**config.mk**
```make
export PLATFORM = asap7
export DESIGN_NAME = imem_loader
export DESIGN_NICKNAME = d
export VERILOG_FILES = /design/src/rtl/imem_loader.sv
export SDC_FILE = /design/constraint.sdc
export NUM_CORES = 1
export LEC_CHECK = 0
export ABC_CLOCK_PERIOD_IN_PS = 370
export BUFFER_PORTS_ARGS = -buffer_cell BUFx2_ASAP7_75t_R
export CAP_MARGIN = 0
export CORE_ASPECT_RATIO = 1.2
export CORE_MARGIN = 0.75
export CORE_UTILIZATION = 50
export CORNER = TC
export DETAILED_ROUTE_END_ITERATION = 10
export GPL_TIMING_DRIVEN = 0
export MAX_ROUTING_LAYER = M5
export PLACE_DENSITY = 0.74
export SYNTH_ARGS = -nofsm -noshare
export SYNTH_HDL_FRONTEND = slang
export SYNTH_SLANG_ARGS = --single-unit
```
**constraint.sdc**
```tcl
# times in ps, capacitances in fF
create_clock -name clk -period 370 [get_ports clk]
set_input_delay 18.5 -clock clk [delete_from_list [all_inputs] [get_ports clk]]
set_output_delay 18.5 -clock clk [all_outputs]
set_load 2 [all_outputs]
```
**src/rtl/imem_loader.sv**
```systemverilog
// imem_loader: receives a byte stream (16-bit little-endian word count, then
// the data bytes), packs every four bytes into a little-endian 32-bit word and
// writes the words to instruction memory from byte address 0 upwards. The core
// is held in reset (cpu_rst=1) until the image has been loaded.
// Optional trailing checksum byte: define IMEM_LOADER_CHECKSUM_EN.
module imem_loader #(
    parameter int WIDTH      = 32,
    parameter int ADDR_WIDTH = 12
) (
    input  logic                  clk,
    input  logic                  rst,
    input  logic                  byte_valid,
    input  logic [7:0]            byte_data,
    output logic                  byte_ready,
    input  logic                  load_start,
    output logic                  imem_we,
    output logic [ADDR_WIDTH-1:0] imem_addr,
    output logic [WIDTH-1:0]      imem_wdata,
    output logic                  cpu_rst,
    output logic                  load_done,
    output logic                  load_err
);

    localparam logic [16:0] MAX_WORDS = 17'(2 ** (ADDR_WIDTH - 2));

    typedef enum logic [2:0] {
        S_HDR0  = 3'd0,
        S_HDR1  = 3'd1,
        S_DATA  = 3'd2,
`ifdef IMEM_LOADER_CHECKSUM_EN
        S_CSUM  = 3'd3,
`endif
        S_DONE  = 3'd4,
        S_ERROR = 3'd5
    } state_t;

    state_t                state_q;
    logic [15:0]           count_q;
    logic [15:0]           idx_q;
    logic [1:0]            lane_q;
    logic [23:0]           shift_q;
    logic                  imem_we_q;
    logic [ADDR_WIDTH-1:0] imem_addr_q;
    logic [WIDTH-1:0]      imem_wdata_q;
    logic                  cpu_rst_q;
    logic                  load_done_q;
    logic                  load_err_q;
`ifdef IMEM_LOADER_CHECKSUM_EN
    logic [7:0]            csum_q;
`endif

    logic                  accept_s;
    logic                  in_range_s;
    logic [16:0]           idx_d;
    logic [31:0]           word_s;

    // The loader is receptive in every state except the two terminal ones.
    assign byte_ready = (state_q != S_DONE) && (state_q != S_ERROR);
    assign accept_s   = byte_valid && byte_ready;
    assign idx_d      = {1'b0, idx_q} + 17'd1;
    assign in_range_s = ({1'b0, idx_q} < MAX_WORDS);
    assign word_s     = {byte_data, shift_q};

    assign imem_we    = imem_we_q;
    assign imem_addr  = imem_addr_q;
    assign imem_wdata = imem_wdata_q;
    assign cpu_rst    = cpu_rst_q;
    assign load_done  = load_done_q;
    assign load_err   = load_err_q;

    // Loader FSM: header capture, word assembly, memory writes and core release.
    always_ff @(posedge clk or negedge rst) begin
        if (!rst) begin
            state_q      <= S_HDR0;
            count_q      <= 16'd0;
            idx_q        <= 16'd0;
            lane_q       <= 2'd0;
            shift_q      <= 24'd0;
            imem_we_q    <= 1'b0;
            imem_addr_q  <= '0;
            imem_wdata_q <= '0;
            cpu_rst_q    <= 1'b1;
            load_done_q  <= 1'b0;
            load_err_q   <= 1'b0;
`ifdef IMEM_LOADER_CHECKSUM_EN
            csum_q       <= 8'd0;
`endif
        end else begin
            // Write strobe is a one-cycle pulse unless a word completes below.
            imem_we_q <= 1'b0;
`ifdef IMEM_LOADER_CHECKSUM_EN
            if (accept_s && (state_q == S_HDR0 || state_q == S_HDR1 || state_q == S_DATA)) begin
                csum_q <= csum_q ^ byte_data;
            end
`endif
            case (state_q)
                S_HDR0: begin
                    if (accept_s) begin
                        count_q[7:0] <= byte_data;
                        state_q      <= S_HDR1;
                    end
                end
                S_HDR1: begin
                    if (accept_s) begin
                        count_q[15:8] <= byte_data;
                        if ({byte_data, count_q[7:0]} == 16'd0) begin
`ifdef IMEM_LOADER_CHECKSUM_EN
                            state_q     <= S_CSUM;
`else
                            state_q     <= S_DONE;
                            cpu_rst_q   <= 1'b0;
                            load_done_q <= 1'b1;
`endif
                        end else begin
                            state_q <= S_DATA;
                        end
                    end
                end
                S_DATA: begin
                    if (accept_s) begin
                        lane_q <= lane_q + 2'd1;
                        if (lane_q == 2'd3) begin
                            idx_q <= idx_d[15:0];
                            if (in_range_s) begin
                                imem_we_q    <= 1'b1;
                                imem_addr_q  <= {idx_q[ADDR_WIDTH-3:0], 2'b00};
                                imem_wdata_q <= word_s;
                            end else begin
                                // Beyond capacity: consume the word, keep the address.
                                load_err_q <= 1'b1;
                            end
                            if (idx_d == {1'b0, count_q}) begin
`ifdef IMEM_LOADER_CHECKSUM_EN
                                state_q <= S_CSUM;
`else
                                if (load_err_q || !in_range_s) begin
                                    state_q <= S_ERROR;
                                end else begin
                                    state_q     <= S_DONE;
                                    cpu_rst_q   <= 1'b0;
                                    load_done_q <= 1'b1;
                                end
`endif
                            end
                        end else begin
                            case (lane_q)
                                2'd0:    shift_q[7:0]   <= byte_data;
                                2'd1:    shift_q[15:8]  <= byte_data;
                                2'd2:    shift_q[23:16] <= byte_data;
                                default: shift_q        <= shift_q;
                            endcase
                        end
                    end
                end
`ifdef IMEM_LOADER_CHECKSUM_EN
                S_CSUM: begin
                    if (accept_s) begin
                        // An overflow error outranks the checksum result.
                        if (load_err_q) begin
                            state_q <= S_ERROR;
                        end else if (byte_data == csum_q) begin
                            state_q     <= S_DONE;
                            cpu_rst_q   <= 1'b0;
                            load_done_q <= 1'b1;
                        end else begin
                            state_q    <= S_ERROR;
                            load_err_q <= 1'b1;
                        end
                    end
                end
`endif
                S_DONE, S_ERROR: begin
                    if (load_start) begin
                        state_q     <= S_HDR0;
                        count_q     <= 16'd0;
                        idx_q       <= 16'd0;
                        lane_q      <= 2'd0;
                        cpu_rst_q   <= 1'b1;
                        load_done_q <= 1'b0;
                        load_err_q  <= 1'b0;
`ifdef IMEM_LOADER_CHECKSUM_EN
                        csum_q      <= 8'd0;
`endif
                    end
                end
                default: begin
                    // Unreachable encoding: recover into a fresh load with the core held.
                    state_q     <= S_HDR0;
                    idx_q       <= 16'd0;
                    lane_q      <= 2'd0;
                    cpu_rst_q   <= 1'b1;
                    load_done_q <= 1'b0;
                end
            endcase
        end
    end

endmodule

```
# Word-level counts from Yosys, hierarchy flattened
# Index checks and enable logic that the tools add are counted.
# word_totals
regBits,107
out_inout_bits,49
# op_classes
muxes,43
reduce_logical,23
magnitude_cmp,1
addsub,2
bitwise_logic,3
n_eq_ne,19
# op_table
operator,n
$mux W16,3
$pmux W16 S3,1
$pmux W8 S2,2
$mux W1,22
$mux W3,7
$reduce_and A4 Y1,5
$ne A2 B2 Y1 const B,9
$add A16 B1 Y17 const B,1
$eq A17 B16 Y1,1
$logic_not A16 Y1,1
$lt A16 B11 Y1 const B,1
$pmux W3 S4,1
$reduce_and A3 Y1,3
$mux W8,1
$pmux W1 S4,2
$reduce_and A8 Y1,1
$eq A3 B3 Y1 const B,2
$ne A3 B3 Y1 const B,2
$pmux W2 S3,1
$reduce_and A6 Y1,1
$reduce_bool A2 Y1,3
$reduce_and A5 Y1,1
$eq A2 B2 Y1 const B,2
$mux W2,2
other kinds (12),16

# Depth between registers and ports, before layout
# Gate-level depths: netlist (run 1).
# depth
depth_word,8
mapped_depth,9

# Least setup slack after synthesis (run 1)
# No wires, ideal clock.
# synth_timing
path_type,reg2reg
start,register idx_q[1]
end,"register load_done_q, in the netlist load_done"
required_ps,342.0
arrival_time_ps,354.4
path_slack_ps,-12.4
path_stages_with_launch,10
cell_sequence,DFFASRHQNx1 BUFx6f OR5x1 BUFx6f OR2x2 OR3x1 OR3x1 AO22x1 OR5x1 AOI221x1
# synth_via
elab_chain_len,5
word_cells_on_any_way,8
cone_classes,add/sub (1); order compare (1); eq/ne (3); reduce/logical (3)
# synth_rtl
element,line_no,text
"start, declared",39,logic [15:0] idx_q;
"start signal, assigned",123,idx_q <= idx_d[15:0];
branches (longest 4 deep; another with $add A16 B1 Y17),n/a,
$reduce_and A8 Y1 (no source line) (*),n/a,
"end signal, assigned",141,load_done_q <= 1'b1;
"end signal, assigned",179,load_done_q <= 1'b0;
"end signal, assigned",192,load_done_q <= 1'b0;
"end, declared",46,logic load_done_q;
# Every way passes the cells marked *.
# A chain may end at the register's enable or synchronous reset.

# Final worst setup path (run 1)
# layout_timing
start,register idx_q[1]
end,"register cpu_rst_q, in the netlist cpu_rst"
# layout_via
elab_chain_len,5
word_cells_on_any_way,8
cone_classes,add/sub (1); order compare (1); eq/ne (3); reduce/logical (3)
# layout_rtl
element,line_no,text
branches (longest 4 deep; another with $add A16 B1 Y17),n/a,
$reduce_and A8 Y1 (no source line) (*),n/a,
"end signal, assigned",140,cpu_rst_q <= 1'b0;
"end signal, assigned",178,cpu_rst_q <= 1'b1;
"end signal, assigned",191,cpu_rst_q <= 1'b1;
"end, declared",45,logic cpu_rst_q;
# Marked as above.

==> metrics.csv, run 1 <==
stage,metric,value,unit
floorplanning,dieArea,198,um^2
synthesis,ys_seq_area_share,51.3,%
power,p_int,825,uW
worst_setup_path,cp_max_fo,5,
clocking,numCtsBuffers,9,
route,drtIter0Drc,135,
timing,hold_viol,0,
timing,finalMaxSlewViolations,0,
route,ant_nets,0,
worst_setup_path,arrival,449,ps
route,first_pass_iters,4,
global_route,grt_busiest_layer,M3,
synthesis,netlist_instances,541,
worst_setup_path,cpMaxStageDelayCell,DFFASRHQNx1,
worst_setup_path,end_kind,register,
worst_setup_path,criticalPathCategory,reg2reg,
placed_design,dp_slack,-38.7,ps
min_path,min_path_type,in2reg,
global_route,grt_pass1_vias,5312,
global_route,grt_pass1_wl,2580,um
clocking,htree_levels,3,
power,leakage,0.0708,uW
power,ir_worst_vdd,3.60,mV
floorplanning,start_util,51.2,%
timing,setup_ws,-16.9,ps
timing,fin_skew,4.95,ps
worst_setup_path,critPathMaxStageDelay,67,ps
cells_and_area,drive_gt1_share,29.9,%
clocking,insertion_delay,67,ps
global_route,grt_overflow,0,
power,power.share.combinational,42.3,%
clocking,clkTransAtPathRegs,31,ps
timing,max_freq,2580,MHz
cells_and_area,areaGrowthSynthToFinish,21.3,%
cells_and_area,n_antenna_cell,0,
worst_setup_path,cpMostUsedCell,OR5x1,
placed_design,port_buffers,58,
placed_design,dpl_cell_area,91.6,um^2
power,switching_share,36.2,%
clocking,cts_tree,built,
global_route,grt_max_degree,40,
global_route,use_m4,1.89,%
floorplanning,ioPinCount,61,
floorplanning,fp.dieW,13.0,um
floorplanning,rows,50,
timing,tightest_slew,160,ps
route,wl,1620,um
timing,slew_headroom,50.0,%
synthesis,synth-main-ff-cell,DFFASRHQNx1,
synthesis,synth_area,79.1,um^2
timing,setup-violations-final,5,
power,seq_power_share,42.6,%
clocking,cts_buffer_depth,2,
job,drv_cap,0,
route,drt-wirelength-per-cell,1.88,um
power,p_switching,468,uW
clocking,clock_sinks,107,
power,power_density,13500,nW/um^2
status,violations,negative setup slack,
floorplanning,dieHeight,15.3,um
status,status,"finished, violations left",
global_route,m3_usage,23.8,%
placed_design,gp_congestion,0.615,
placed_design,dpl.hpwl,1170,um
worst_setup_path,path_cells,"OR5x1, BUFx6f, OR4x2, OAI21x1, AND4x1, AOI21x1, OR5x1, AO221x1",
timing,min_period,387,ps
route,vias,5731,
worst_setup_path,cp.required,432,ps
timing,post-route-period-util,105,%
global_route,grt_usage,13.6,%
route,drc_errors,0,
route,vias_per_cell,6.68,
synthesis,postSynthAreaPerCell,0.146,um^2
power,p_clk_share,15.1,%
synthesis,yosysWarnings,1,
floorplanning,core_area,155,um^2
worst_setup_path,startpoint_type,register,
clocking,cts-root-buf,BUFx4,
cells_and_area,fin_nets,765,
synthesis,ys_async_sr_fraction,100,%
timing,rsz0062_at_grt,true,
synthesis,synth_cell_types,32,
synthesis,synth_seq_cells,107,
cells_and_area,final_area,96.0,um^2
global_route,m2_usage,21.7,%
## through the flow
step                      hold slack [ps]  setup TNS, ps  utilization (%)  cells  power, uW
after floorplan                     -8.17          -43.4                -    648        968
after global placement               55.9           -170             58.8    806       1090
after detailed placement             37.9           -187             59.3    808       1100
after CTS                           0.651           -141             61.8    851       1290
after global routing                0.439           -111             62.1    858       1340
final                                2.83          -70.4             62.1    858       1290
## layout make-up
class                           count  area, um^2
Fill cell                         837        58.6
Sequential cell                   107        40.6
Multi-Input combinational cell    315        32.2
Timing Repair Buffer               96        7.68
Tie cell                          109        4.77
Inverter                           86        3.76
Tap cell                          100        2.92
Buffer                             29        2.19
Clock buffer                       12        1.47
Clock inverter                      4       0.379
## placed cells by master, fill, tap and decap left out, types with 7 or more instances in the layout
master       synthesis  layout
AND2x2               9       9
OAI21x1              8       8
NOR2x1              34      34
TIEHIx1              1     107
OR4x1               12      11
OR5x1                9       9
INVx1               86      86
AO32x1              18      18
AND4x1               7       7
BUFx2               28     109
NAND2x1             51      51
BUFx3                0      13
OR3x1                9       9
BUFx4                0       9
AO21x1              49      49
DFFASRHQNx1        107     107
AND3x1              12      12
XNOR2x2             12      12
OA21x2              50      50
OR2x2                7       7
## power by group through the flow
stage | combinational [uW] | clock, uW | sequential (uW)
global placement | 529 | 0 | 560
global route | 573 | 205 | 558
floorplan | 420 | 0 | 549
detailed placement | 539 | 0 | 562
finish | 547 | 195 | 551
CTS | 546 | 196 | 551
## routing by layer
layer / routed length [um] / part of all wire (%)
M5: 51 / 3.2
M7: 0 / 0
M2: 518 / 32
M6: 0 / 0
M3: 885 / 55
M4: 161 / 10
## cell usage after synthesis, types with 3 or more instances
master	n	area, um^2
OAI21x1	8	0.933
OR4x1	12	1.22
OA21x2	50	5.10
OR3x1	9	0.787
XOR2x2	6	0.962
NOR2x1	34	2.97
AO32x1	18	2.10
AOI21x1	3	0.350
AND3x1	12	1.05
BUFx2	28	2.04
DFFASRHQNx1	107	40.6
INVx1	86	3.76
AO21x1	49	4.29
NAND2x1	51	4.46
AND2x2	9	0.787
OAI22x1	3	0.437
OR5x1	9	1.05
AND4x1	7	0.714
BUFx6f	3	0.437
AO22x1	3	0.394
XNOR2x2	12	1.92
OR2x2	7	0.612
## worst paths after layout
path                                         from                          to  slack [ps]  cells after the start
max                          idx_q[1]$_DFFE_PN0P_         cpu_rst$_DFFE_PN1P_         -17                      8
min                                  byte_data[2]     shift_q[10]$_DFFE_PN0P_           3                      3
max reg2reg                  idx_q[1]$_DFFE_PN0P_         cpu_rst$_DFFE_PN1P_         -17                      8
min reg2reg                shift_q[1]$_DFFE_PN0P_   imem_wdata[1]$_DFFE_PN0P_          67                      2
max in group asynchronous                     rst         cpu_rst$_DFFE_PN1P_         249                      5
min in group asynchronous                     rst  imem_wdata[14]$_DFFE_PN0P_           8                      5
## registers in the layout (all words and copies together) (netlist names)
register,flops
shift_q,24
count_q,16
imem_we,1
lane_q,2
imem_addr,10
idx_q,16
load_err,1
load_done,1
cpu_rst,1
state_q,3
imem_wdata,32
## cell families (layout without fill, tap and decap cells)
group	Yosys count	count (layout)	synth area share (%)
AND/OR/NAND/NOR	155	155	18.2
other	2	109	0.111
flip-flops	107	107	51.3
AO/OA/AOI/OAI	140	140	18.5
XOR/XNOR	20	20	4.09
buffers and inverters	117	227	7.89
## timing repair
action | in CTS | in global routing
cloned | 0 | 0
endpoints found under the setup margin | 5 | 5
resized for setup | 1 | 0
pin swaps | 7 | 6
setup buffers | 8 | 4
hold buffers | 19 | 5
endpoints found under the hold margin | 84 | 5
## worst max-delay path, delay by kind of cell, from the launching register on
family	cells	cell delay, ps
flip-flops	1	67
buffers and inverters	1	24
AND/OR/NAND/NOR	4	209
AO/OA/AOI/OAI	3	78
(Power assumes the default switching activity.)
==> run 2, diff against run 1 <==
- SKIP_CTS_REPAIR_TIMING: not set -> 1
==> run 2 against run 1 <==
Against the previous run:
- routed wire length up 0.37%
- largest cell class unchanged
- sequential cell count unchanged
- first-iteration DRC count increased by 8.1%
- the run still ends with negative setup slack unresolved
- worst hold slack got worse by 0.19 ps
- non-clock buffer count grew 4
- sequential power barely moved
- design area increased by 0.44%
- core utilization increased by 0.27 points
- critical path type unchanged
- via count increased by 0.23%
- critical endpoint unchanged
- worst setup slack got worse by 22 ps
==> metrics.csv, run 2 (synthesized netlist as in run 1, its figures left out) <==
stage,metric,value,unit,change
worst_setup_path,criticalPathCategory,reg2reg,,
timing,post-route-period-util,111,%,+5.9 points
timing,tightest_slew,154,ps,-6.01 ps
cells_and_area,fin_nets,769,,+0.52%
timing,min_period,409,ps,+22.0 ps
timing,finalMaxSlewViolations,0,,unchanged
global_route,grt_max_degree,40,,unchanged
cells_and_area,final_common_cell,BUFx2,,
cells_and_area,n_antenna_cell,0,,unchanged
min_path,min_path_type,in2reg,,
placed_design,port_buffers,58,,unchanged
power,power_density,13400,nW/um^2,-0.35%
job,drv_cap,0,,unchanged
timing,setup-violations-final,5,,unchanged
power,ir_worst_vdd,3.64,mV,+1.2%
floorplanning,fp.dieW,13.0,um,unchanged
route,drtIter0Drc,146,,+8.1%
worst_setup_path,end_kind,register,,
cells_and_area,mostFrequentLayoutCells,"BUFx2, DFFASRHQNx1, TIEHIx1",,
route,vias_per_cell,6.66,,-0.24%
timing,hold_viol,0,,unchanged
floorplanning,ioPinCount,61,,unchanged
worst_setup_path,cp.required,433,ps,about the same
clocking,cts-root-buf,BUFx4,,
floorplanning,dieArea,198,um^2,unchanged
cells_and_area,drive_gt1_share,30.4,%,+0.50 points
timing,rsz0062_at_grt,true,,
global_route,grt_pass1_vias,5138,,-3.3%
clocking,htree_levels,3,,unchanged
global_route,grt_overflow,0,,unchanged
placed_design,gp_congestion,0.615,,unchanged
timing,slew_headroom,51.9,%,+1.9 points
clocking,clock_sinks,107,,unchanged
clocking,insertion_delay,68,ps,about the same
clocking,numCtsBuffers,9,,unchanged
timing,tns,-182,ps,-111 ps
timing,setup_ws,-38.9,ps,-22.0 ps
global_route,grt_pass1_wl,2510,um,-2.5%
placed_design,dpl.hpwl,1170,um,unchanged
clocking,cts_buffer_depth,2,,unchanged
timing,fin_skew,4.62,ps,-0.325 ps
floorplanning,core_area,155,um^2,unchanged
worst_setup_path,arrival,471,ps,+22 ps
route,vias,5744,,+0.23%
timing,max_freq,2450,MHz,-5.4%
clocking,cts_tree,built,,
cells_and_area,areaGrowthSynthToFinish,21.8,%,
route,drc_errors,0,,unchanged
status,violations,negative setup slack,,
power,power,1290,uW,about the same
cells_and_area,largest_reg_flops,32,,unchanged
floorplanning,start_util,51.2,%,unchanged
global_route,grt_usage,13.3,%,-0.31 points
route,drt-wirelength-per-cell,1.88,um,about the same
floorplanning,dieHeight,15.3,um,unchanged
status,status,"finished, violations left",,
worst_setup_path,cp_max_fo,6,,+1
route,ant_nets,0,,unchanged
route,wl,1620,um,+0.37%
route,first_pass_iters,4,,unchanged
floorplanning,rows,50,,unchanged
clocking,clkTransAtPathRegs,31,ps,about the same
worst_setup_path,startpoint_type,register,,
power,leakage,0.0716,uW,+1.1%
run 2: cell type report:
| class | instances | area, um^2 |
|---|---|---|
| inverters | 86 | 3.76 |
| multi-input cells | 315 | 32.2 |
| tie cells | 109 | 4.77 |
| plain buffers | 31 | 2.48 |
| clock buffers | 12 | 1.47 |
| flip-flops and latches | 107 | 40.6 |
| repair buffers | 98 | 7.80 |
| clock inverters | 4 | 0.379 |
| well taps | 100 | 2.92 |
| fillers | 846 | 58.2 |
run 2: worst paths after layout:
kind                                        startpoint                          to  slack (ps)  cells after the start
worst max-delay path              idx_q[0]$_DFFE_PN0P_         cpu_rst$_DFFE_PN1P_         -39                      8
worst min-delay path                      byte_data[2]  imem_wdata[26]$_DFFE_PN0P_           3                      3
worst max register to register    idx_q[0]$_DFFE_PN0P_         cpu_rst$_DFFE_PN1P_         -39                      8
worst min register to register  shift_q[1]$_DFFE_PN0P_   imem_wdata[1]$_DFFE_PN0P_          67                      2
max in group asynchronous                          rst       idx_q[11]$_DFFE_PN0P_         286                      5
min in group asynchronous                          rst         cpu_rst$_DFFE_PN1P_           9                      5
run 2: routing by layer:
metal	vias up	GRT usage [%]	wire length [um]
M3	377	23.0	877
M2	3185	21.5	541
M1	2117	-	-
M6	0	-	0
M7	-	-	0
M4	65	1.66	151
M5	0	3.28	51
run 2: stage by stage:
stage          instance area, um^2  cells  hold WS, ps  util (%)  setup WS [ps]
3_5_place_dp                  91.6    808         37.9      59.3          -38.7
2_1_floorplan                 83.8    648        -8.17         -          -11.0
6_report                      96.4    862         2.64      62.4          -38.9
3_3_place_gp                  90.9    806         55.9      58.8          -35.2
4_1_cts                       93.4    824        -41.7      60.5          -44.1
5_1_grt                       96.4    862        0.601      62.4          -49.3
run 2: power breakdown:
part           leakage (uW)  internal, uW  total [uW]  switching, uW
registers            0.0175           468         551           83.2
logic                0.0518           279         549            270
clock network       0.00232          79.7         194            114
total                0.0716           826        1290            467
run 2: worst max-delay path: stages, from the launching register on:
cell and delay [ps]:
DFFASRHQNx1 66, BUFx6f 25, OR5x1 56, BUFx6f 25, OR4x2 57, XNOR2x1 27, OR5x1 46, OR5x1 61
AO221x1 40
==> run 3, diff against run 2 <==
==> constraint.sdc (replaced) <==
# times in ps, capacitances in fF
create_clock -name clk -period 370 [get_ports clk]
set_input_delay 37 -clock clk [delete_from_list [all_inputs] [get_ports clk]]
set_output_delay 37 -clock clk [all_outputs]
set_load 2 [all_outputs]
==> run 3 against run 2 <==
Against the previous run:
- final cell count decreased by 2.3%
- critical path depth is the same
- clock-buffer cell count did not move
- sequential power about the same
- non-clock buffer count down 20
- critical path type unchanged
- sequential share of layout area up 0.65 points
- the flow still finishes with violations (negative setup slack)
- die area stayed put
- worst hold slack better by 1.1 ps
==> metrics.csv, run 3 (synthesized netlist as in run 1, its figures left out) <==
stage,metric,value,unit,change
status,status,"finished, violations left",,
status,violations,negative setup slack,,
timing,min_period,411,ps,+1.61 ps
floorplanning,rows,50,,unchanged
worst_setup_path,rr_startpoint,idx_q[0]$_DFFE_PN0P_,,
cells_and_area,drive_gt1_share,28.6,%,-1.9 points
worst_setup_path,cp_max_fo,6,,unchanged
clocking,cts_tree,built,,
placed_design,dpl.hpwl,1170,um,unchanged
power,leakage,0.0702,uW,-1.9%
global_route,use_m4,1.66,%,unchanged
global_route,grt_usage,13.3,%,unchanged
worst_setup_path,arrival,472,ps,about the same
worst_setup_path,criticalPathCategory,reg2reg,,
global_route,grt_pass1_vias,5138,,unchanged
timing,hold_viol,0,,unchanged
route,ant_nets,0,,unchanged
timing,setup_ws,-40.5,ps,-1.61 ps
global_route,grt_busiest_layer,M3,,
floorplanning,start_util,51.2,%,unchanged
timing,post-route-period-util,111,%,+0.44 points
global_route,grt_pass1_wl,2510,um,unchanged
route,first_pass_iters,4,,unchanged
power,power_density,13600,nW/um^2,+1.1%
power,ir_worst_vdd,3.45,mV,-5.3%
job,drv_cap,0,,unchanged
route,m2Wirelength,518,um,-4.3%
route,drc_errors,0,,unchanged
clocking,clkTransAtPathRegs,31,ps,about the same
floorplanning,fp.dieW,13.0,um,unchanged
cells_and_area,fin_nets,749,,-2.6%
route,drtIter0Drc,134,,-8.2%
placed_design,dp_slack,-38.7,ps,unchanged
route,routed-wl-m3,850,um,-3.1%
min_path,min-delay-start,byte_data[5],,
route,m4_length,158,um,+4.6%
global_route,m2_usage,21.5,%,unchanged
route,drt-wirelength-per-cell,1.89,um,+0.67%
min_path,min_path_type,in2reg,,
floorplanning,ioPinCount,61,,unchanged
timing,slew_headroom,73.7,%,+22 points
timing,finalMaxSlewViolations,0,,unchanged
floorplanning,dieHeight,15.3,um,unchanged
global_route,grt_overflow,0,,unchanged
cells_and_area,fill_cells,841,,-0.59%
cells_and_area,mostFrequentLayoutCells,"DFFASRHQNx1, TIEHIx1, BUFx2",,
placed_design,dp.cells,808,,unchanged
route,wl,1600,um,-1.7%
placed_design,port_buffers,58,,unchanged
worst_setup_path,end_kind,register,,
placed_design,dpl_cell_area,91.6,um^2,unchanged
route,vias,5639,,-1.8%
clocking,htree_levels,3,,unchanged
cells_and_area,areaGrowthSynthToFinish,20.0,%,
global_route,grt_max_degree,40,,unchanged
cells_and_area,fin_cells,842,,-2.3%
worst_setup_path,crit_start,idx_q[0]$_DFFE_PN0P_,,
worst_setup_path,startpoint_type,register,,
clocking,clock_sinks,107,,unchanged
floorplanning,core_area,155,um^2,unchanged
cells_and_area,final_area,94.9,um^2,-1.5%
worst_setup_path,cp.required,432,ps,about the same
timing,rsz0062_at_grt,true,,
cells_and_area,n_antenna_cell,0,,unchanged
clocking,numCtsBuffers,9,,unchanged
clocking,cts_buffer_depth,2,,unchanged
timing,fin_skew,4.58,ps,-0.0359 ps
route,vias_per_cell,6.70,,+0.50%
placed_design,gp_congestion,0.615,,unchanged
cells_and_area,largest_reg_flops,32,,unchanged
timing,tightest_slew,84.2,ps,-69.7 ps
clocking,insertion_delay,67,ps,about the same
clocking,cts-root-buf,BUFx4,,
timing,max_freq,2440,MHz,-0.39%
floorplanning,dieArea,198,um^2,unchanged
timing,setup-violations-final,5,,unchanged
global_route,m3_usage,23.0,%,unchanged
[run 3: changes by cell type in the layout (fill, tap and decap cells not counted)]
cell / before / now
BUFx2: 113 / 93
[run 3: power by group]
part / total [uW] / switching [uW] / internal, uW
clock: 194 / 114 / 79.8
combinational: 544 / 268 / 276
sequential: 551 / 83.2 / 468
[run 3: metrics by stage]
step	utilization (%)	setup TNS [ps]	power (uW)	hold WS, ps
2_1_floorplan	-	-43.4	968	10.3
3_3_place_gp	58.8	-170	1090	69.1
3_5_place_dp	59.3	-187	1100	56.4
4_1_cts	60.5	-207	1290	-23.2
5_1_grt	61.4	-226	1330	0.0950
6_report	61.4	-190	1290	3.71
[run 3: worst paths after layout]
| path | endpoint | slack [ps] | depth (start not counted) |
|---|---|---|---|
| worst min register to register | imem_wdata[1]$_DFFE_PN0P_ | 67 | 2 |
| worst min-delay path | shift_q[21]$_DFFE_PN0P_ | 4 | 2 |
| max in group asynchronous | load_done$_DFFE_PN0P_ | 285 | 4 |
| min in group asynchronous | count_q[7]$_DFFE_PN0P_ | 5 | 3 |
| worst max register to register | cpu_rst$_DFFE_PN1P_ | -41 | 8 |
| worst max-delay path | cpu_rst$_DFFE_PN1P_ | -41 | 8 |
[run 3: critical path: stages (launching register included)]
cell and delay, ps:
DFFASRHQNx1 66, BUFx6f 25, OR5x1 56, BUFx6f 25, OR4x2 57, XNOR2x1 27
OR5x1 45, OR5x1 61, AO221x1 40
[run 3: layout make-up]
cell class | count | area [um^2] | share of cell area [%]
Sequential cell | 107 | 40.6 | 42.7
Tap cell | 100 | 2.92 | 3.07
Clock inverter | 4 | 0.379 | 0.399
Clock buffer | 12 | 1.47 | 1.55
Timing Repair Buffer | 78 | 6.34 | 6.68
Buffer | 31 | 2.48 | 2.61
Multi-Input combinational cell | 315 | 32.2 | 34.0
Inverter | 86 | 3.76 | 3.96
Tie cell | 109 | 4.77 | 5.02
[run 3: per-layer routing]
| metal | vias to the layer above | part of all wire, % |
|---|---|---|
| M7 | - | 0 |
| M6 | 0 | 0 |
| M2 | 3102 | 32 |
| M3 | 389 | 53 |
| M4 | 72 | 9.9 |
| M1 | 2076 | - |
| M5 | 0 | 4.2 |
